`src/rtl/spi_frame_rx_pkg.sv`:
```
// spi_frame_rx_pkg: shared frame geometry, sync pattern and receiver state type
package spi_frame_rx_pkg;
  localparam int          FRAME_W    = 480;
  localparam int          FRAME_H    = 360;
  localparam int          FRAME_BITS = FRAME_W * FRAME_H;
  localparam logic [15:0] SYNC_WORD  = 16'hBAD1;
  typedef enum logic [1:0] {HUNT, HEADER, PAYLOAD} rx_state_t;
endpackage

```
`src/rtl/spi_frame_rx.sv`:
```
// spi_frame_rx: SPI-slave frame deserializer driving the pixel FIFO write port
module spi_frame_rx
  import spi_frame_rx_pkg::*;
#(
  parameter int          FRAME_W   = spi_frame_rx_pkg::FRAME_W,
  parameter int          FRAME_H   = spi_frame_rx_pkg::FRAME_H,
  parameter int          DWIDTH    = 1,
  parameter logic [15:0] SYNC_WORD = spi_frame_rx_pkg::SYNC_WORD
) (
  input  logic              write_clk,
  input  logic              reset,
  input  logic              cs_n,
  input  logic              mosi,
  input  logic              fifo_full,
  output logic              write_en,
  output logic [DWIDTH-1:0] din,
  output logic [15:0]       frame_num,
  output logic              frame_start,
  output logic              frame_done,
  output logic              overflow,
  output logic              busy
);
  localparam int NBITS = FRAME_W * FRAME_H;
  localparam int PW    = $clog2(NBITS);
  localparam int BW    = DWIDTH > 1 ? $clog2(DWIDTH) : 1;
  rx_state_t         r_state;
  logic [14:0]       r_sr;
  logic [14:0]       r_hdr_sr;
  logic [3:0]        r_hdr_cnt;
  logic [BW-1:0]     r_bit_cnt;
  logic [PW-1:0]     r_pix_cnt;
  logic [15:0]       w_sr16;
  logic [15:0]       w_hdr;
  logic [DWIDTH-1:0] w_word;
  logic              w_word_end;
  logic              w_frame_end;
  assign w_sr16      = {r_sr, mosi};
  assign w_hdr       = {r_hdr_sr, mosi};
  assign w_word_end  = r_bit_cnt == BW'(DWIDTH - 1);
  assign w_frame_end = r_pix_cnt == PW'(NBITS - 1);
  assign busy        = r_state != HUNT;
  if (NBITS % DWIDTH != 0) begin : g_bad_geometry
    $error("spi_frame_rx: FRAME_W*FRAME_H must be a multiple of DWIDTH");
  end
  if (DWIDTH == 1) begin : g_w1
    assign w_word = mosi;
  end else begin : g_wn
    logic [DWIDTH-2:0] r_word_sr;
    assign w_word = {r_word_sr, mosi};
    // Payload word shifter; the oldest bit lands in the word MSB
    always_ff @(posedge write_clk)
      r_word_sr <= (reset || cs_n) ? '0 : (r_state == PAYLOAD ? w_word[DWIDTH-2:0] : r_word_sr);
  end
  // Frame FSM: hunt for sync, capture header, pack payload words into the FIFO
  always_ff @(posedge write_clk) begin
    if (reset) begin
      r_state     <= HUNT;
      r_sr        <= '0;
      r_hdr_sr    <= '0;
      r_hdr_cnt   <= '0;
      r_bit_cnt   <= '0;
      r_pix_cnt   <= '0;
      frame_num   <= '0;
      din         <= '0;
      write_en    <= 1'b0;
      frame_start <= 1'b0;
      frame_done  <= 1'b0;
      overflow    <= 1'b0;
    end else begin
      write_en    <= 1'b0;
      frame_start <= 1'b0;
      frame_done  <= 1'b0;
      if (cs_n) begin
        r_state <= HUNT;
        r_sr    <= '0;
      end else begin
        case (r_state)
          HUNT: begin
            r_sr <= w_sr16[14:0];
            if (w_sr16 == SYNC_WORD) begin
              r_state   <= HEADER;
              r_hdr_cnt <= '0;
            end
          end
          HEADER: begin
            r_hdr_sr  <= w_hdr[14:0];
            r_hdr_cnt <= r_hdr_cnt + 4'd1;
            if (r_hdr_cnt == 4'd15) begin
              frame_num   <= w_hdr;
              frame_start <= 1'b1;
              r_state     <= PAYLOAD;
              r_pix_cnt   <= '0;
              r_bit_cnt   <= '0;
            end
          end
          PAYLOAD: begin
            r_bit_cnt <= w_word_end ? '0 : r_bit_cnt + 1'b1;
            r_pix_cnt <= r_pix_cnt + 1'b1;
            if (w_word_end) begin
              write_en <= !fifo_full;
              if (fifo_full) overflow <= 1'b1;
              else           din      <= w_word;
            end
            if (w_frame_end) begin
              frame_done <= 1'b1;
              r_state    <= HUNT;
              r_sr       <= '0;
            end
          end
          default: r_state <= HUNT;
        endcase
      end
    end
  end
endmodule
```
`config.mk`:
```
export PLATFORM = asap7
export DESIGN_NAME = spi_frame_rx
export DESIGN_NICKNAME = d
export VERILOG_FILES = /design/src/rtl/spi_frame_rx_pkg.sv /design/src/rtl/spi_frame_rx.sv
export SDC_FILE = /design/constraint.sdc
export NUM_CORES = 1
export LEC_CHECK = 0
export BUFFER_PORTS_ARGS = -buffer_cell BUFx2_ASAP7_75t_R
export CAP_MARGIN = 30
export CORE_UTILIZATION = 58
export CORNER = TC
export DETAILED_ROUTE_END_ITERATION = 10
export GPL_TIMING_DRIVEN = 0
export PLACE_DENSITY = 0.79
export SYNTH_ARGS = -nofsm -noshare
export SYNTH_HDL_FRONTEND = slang
export SYNTH_SLANG_ARGS = --single-unit
```
`constraint.sdc`:
```
# times in ps, capacitances in fF
create_clock -name write_clk -period 840 [get_ports write_clk]
set_input_delay 210 -clock write_clk [delete_from_list [all_inputs] [get_ports write_clk]]
set_output_delay 210 -clock write_clk [all_outputs]
set_load 1 [all_outputs]
```
# After elaboration in Yosys (flattened, before gate mapping)
# Index checks and enable logic that the tools add are counted.
# W data, S select, Z words.
[totals]
reg_bits = 76
out_inout_bits = 22
wordCells = 61
[classes]
add_sub_neg = 3
eq_ne = 8
n_mux = 15
bitwise = 5
reduce_logical = 18
[ops]
columns = ["op", "n"]
rows = [
  ["$pmux W18 S2", 1],
  ["$pmux W15 S2", 1],
  ["$add A18 B1 Y18 const B", 1],
  ["$eq A18 B18 Y1 const B", 1],
  ["$mux W18", 1],
  ["$eq A16 B16 Y1 const B", 1],
  ["$mux W15", 1],
  ["$reduce_and A3 Y1", 4],
  ["$pmux W4 S2", 1],
  ["$reduce_and A4 Y1", 2],
  ["$reduce_bool A2 Y1", 4],
  ["$mux W2", 3],
  ["$ne A2 B2 Y1 const B", 3],
  ["$pmux W2 S3", 1],
  ["$reduce_or A3 Y1", 2],
  ["$not A1 Y1", 5],
  ["$add A4 B1 Y4 const B", 1],
  ["$eq A4 B4 Y1 const B", 1],
  ["$mux W1", 4],
  ["$mux W4", 1],
  ["$reduce_and A2 Y1", 2],
  ["$reduce_or A4 Y1", 1],
  ["$eq A2 B1 Y1 const B", 1],
  ["$eq A2 B2 Y1 const B", 1],
  ["5 further kinds", 5],
]

# Logic depth before layout (Yosys ltp)
[logic_depth]
word_depth = 3
ltp_mapped = 10

# Least setup slack after synthesis
# OpenSTA, ideal clock, no wires.
[synth_path]
kind = "input -> register"
from = "in cs_n"
to = "reg r_pix_cnt[3]"
arrival_time_ps = 433.8
required_time_ps = 825.3
slack_ps = 391.5
cell_stages = 8
cell_sequence = "BUFx2 OR3x1 BUFx3 AO21x1 BUFx6f OR4x1 XOR2x2 AND2x4"
[synth_via]
elab_chain_len = 2
[synth_rtl]
columns = ["item", "line", "rtl"]
rows = [
  ["start: declaration", "spi_frame_rx.sv:12", "input logic cs_n,"],
  ["$not A1 Y1 (no line)", "n/a", ""],
  ["$reduce_and A3 Y1 (no line)", "n/a", ""],
  ["end signal: assignment", "spi_frame_rx.sv:98", "r_pix_cnt <= r_pix_cnt + 1'b1;"],
  ["end: declaration", "spi_frame_rx.sv:31", "logic [PW-1:0] r_pix_cnt;"],
]
# No other way between the ends.
# A chain may end at the register's enable or synchronous reset.

# Final worst setup path
[layout_path]
from = "reg r_state[1]"
to = "out busy"
[layout_via]
elab_chain_len = 1
[layout_rtl]
columns = ["item", "line", "rtl"]
rows = [
  ["start: declaration", "spi_frame_rx.sv:26", "rx_state_t r_state;"],
  ["start signal: assignment", "spi_frame_rx.sv:57", "r_state <= HUNT;"],
  ["start signal: assignment", "spi_frame_rx.sv:74", "r_state <= HUNT;"],
  ["start signal: assignment", "spi_frame_rx.sv:81", "r_state <= HEADER;"],
  ["$reduce_bool A2 Y1", "spi_frame_rx.sv:41", "assign busy = r_state != HUNT;"],
  ["end: declaration", "spi_frame_rx.sv:21", "output logic busy"],
]
# No other way between the ends.

==> out/metrics.cfg <==
[worst_setup_path]
cp.depth = 4
cp-end-kind = primary output
r2r_end = r_pix_cnt[3]
reg2reg_from = r_hdr_cnt[0]
path_max_fanout = 10
crit_buf_inv = 3
start_kind = flip-flop
critPathKind = flip-flop to primary output
slowest_delay_ps = 60
ff2ff_setup_slack_ps = 528
critical_path_arrival_ps = 294
crit_end = busy
crit_slowest_cell = DFFHQNx1
crit_start = r_state[1]
cpLargestDelayFamily = buffers and inverters
cp_data_required_time_ps = 630
worstPathCellList = BUFx6f > NAND2x1 > BUFx2 > BUFx2
r2r_cells = 7
path_common_cell = BUFx2

[timing]
finalHoldViolCount = 0
tns_ps = 0
rsz0062_at_grt = false
worst_pin_slew_ps = 97.6
fmax_ghz = 1.98
setup_violations = 0
post-route-period-util_pct = 60.1
skew_ps = 6.82
maxSlewHeadroom_pct = 69.5
fin_ws_ps = 336
fin_crit_ps = 504
report.final.slew_viol_count = 0

[die]
floorplan.initialDensity_pct = 59.2
core_um2 = 80.4
fp.dieW_um = 11.1
dieHeight_um = 11.1
ios = 27
dieArea_um2 = 122
placementRows = 33

[clock_tree]
tritoncts = built
clk_path_buf_depth = 2
postCtsHoldBufs = 0
cts.htree.levels = 3
cts.clk_slew.worst_paths_ps = 38
cts_setup_buffers = 0
cts_root_buf = BUFx2
cts.repair.resized = 0
clkSinkCount = 75
clk-insertion-delay-late_ps = 66
numCtsBuffers = 9

[yosys]
synth_warnings = 1
ys_types = 32
synth-adder-area-share_pct = 0
synth_seq_cells = 75
synth_nets = 350
synth_compound_area_share_pct = 21.0
synth_area_leaders = DFFHQNx1 (46%), OAI22x1 (8.0%), INVx1 (5.0%), OA211x2 (4.9%), AND2x2 (4.2%)
synth_area_per_cell_um2 = 0.138
synth_comb_area_leader = compound AO/OA/AOI/OAI gates
syn-cell-area_um2 = 47.6
synthCells = 345
yosysTopAreaCellShare_pct = 46.0
yosys.area.top_type = DFFHQNx1
synthXorXnorAreaFrac_pct = 2.45
synth_simple_gate_area_share_pct = 20.9
yosysSeqAreaShare_pct = 46.0

[placed_design]
dp_slack_ps = 378
dp.cells = 435
place_congestion = 0.519
hpwl_um = 515
io_buffers = 24

[hold_path]
hp-class = flip-flop to flip-flop
min_path_cells = 1

[grt]
grt_pass1_wl_mm = 1.26
grt_pass1_vias = 2852
grt_usage_pct = 7.77
grt-ovfl-total = 0
grt_max_degree = 14

[final_layout]
final_util_pct = 65.3
fin_nets = 385
final_common_cell = DFFHQNx1
mostFrequentLayoutCells = DFFHQNx1 (75), INVx1 (54), BUFx2 (48)
layoutNonFillerInstCount = 451
antenna_cells = 0
fillers = 431
layout-drive-gt1-share_pct = 33.0
area_delta_synth_final_pct = 10.3
multi_input_area_um2 = 21.1
seq_area_um2 = 21.9

[routing]
routed-via-count = 2983
dr.pass1.iters = 4
drtAntennaViolNets = 0
drc_errors = 0
routed_via_density = 6.61
post_drt_wl_per_cell_um = 1.60
drt-initial-drc-count = 102
wl_um = 723

[status]
status = finished clean

[pwr]
ir_worst_vdd_mv = 0.917
power_density_mw_per_mm2 = 3100
p_leak_nw = 50.1

[flow_run]
max_cap_viol_count = 0

[state kept, by name (all words and copies together), names as in the netlist]
signal       flops
overflow         1
r_sr            15
frame_done       1
r_pix_cnt       18
r_hdr_sr        15
write_en         1
r_state          2
frame_num       16
frame_start      1
din              1
r_hdr_cnt        4
[worst min-delay path by stage]
stage | start | endpoint | slack (ps)
after floorplan | frame_num[1] | frame_num[1] | 51
after global placement | frame_num[3] | frame_num[3] | 52
after detailed placement | frame_num[3] | frame_num[3] | 53
after CTS | r_hdr_sr[1] | frame_num[2] | 50
after global routing | r_hdr_sr[1] | frame_num[2] | 53
final | r_hdr_sr[1] | frame_num[2] | 50
[synthesized netlist by cell type]
| master | n |
|---|---|
| NAND3x1 | 1 |
| AND2x4 | 1 |
| INVx1 | 54 |
| AOI211x1 | 3 |
| BUFx6f | 6 |
| INVx2 | 1 |
| XNOR2x1 | 3 |
| NOR2x1 | 6 |
| AO22x1 | 5 |
| OA21x2 | 7 |
| NOR3x1 | 1 |
| OR3x1 | 17 |
| OA211x2 | 20 |
| BUFx3 | 3 |
| AOI21x1 | 4 |
| INVx3 | 1 |
| AND3x1 | 9 |
| AO21x1 | 5 |
| OAI22x1 | 26 |
| AND4x1 | 2 |
| AO32x1 | 2 |
| NAND2x1 | 20 |
| OR5x1 | 3 |
| OR4x1 | 15 |
| XNOR2x2 | 1 |
| AND5x2 | 1 |
| DFFHQNx1 | 75 |
| XOR2x2 | 3 |
| OAI21x1 | 7 |
| BUFx2 | 14 |
| AND2x2 | 23 |
| OR2x2 | 6 |
[worst reg2reg max path: stages (launching register included)]
cell	delay (ps)
DFFHQNx1	71
OR3x1	43
OA211x2	38
AO21x1	26
BUFx6f	23
OR4x1	45
XOR2x2	38
AND2x4	18
[cells by family after synthesis]
| family | Yosys count |
|---|---|
| DFF | 75 |
| buffers and inverters | 79 |
| xor gates and xnor gates | 7 |
| and+or+nand+nor | 105 |
| AOI/OAI and AO/OA | 79 |
[where the power goes]
group	leakage (nW)	internal (mW)	switching [mW]
clock	1.24	0.0154	0.0387
combinational	32.4	0.00103	0.00273
sequential	16.4	0.105	0.000112
total	50.1	0.121	0.0415
[metrics by stage]
step | power (mW) | hold slack, ps | instance area [µm²]
4_1_cts | 0.163 | 49.7 | 52.5
3_5_place_dp | 0.114 | 52.6 | 51.3
2_1_floorplan | 0.113 | 50.6 | 47.6
6_report | 0.163 | 50.5 | 52.5
3_3_place_gp | 0.114 | 52.1 | 51.3
5_1_grt | 0.167 | 52.6 | 52.5
[layout make-up]
type	count	share of cell area (%)
Tap cell	66	3.67
Multi-Input combinational cell	191	40.1
Clock inverter	6	0.944
Clock buffer	10	1.39
Timing Repair Buffer	24	3.33
Inverter	56	4.75
Sequential cell	75	41.7
Buffer	23	4.11
[layer usage]
layer / wire length (µm) / GRT usage, %
M2: 314 / 19.0
M3: 340 / 14.5
M4: 50 / 2.23
M5: 17 / 2.42
M6: 0 / 0
M7: 0 / 0
Note: power is estimated with default switching activity, not from simulation.
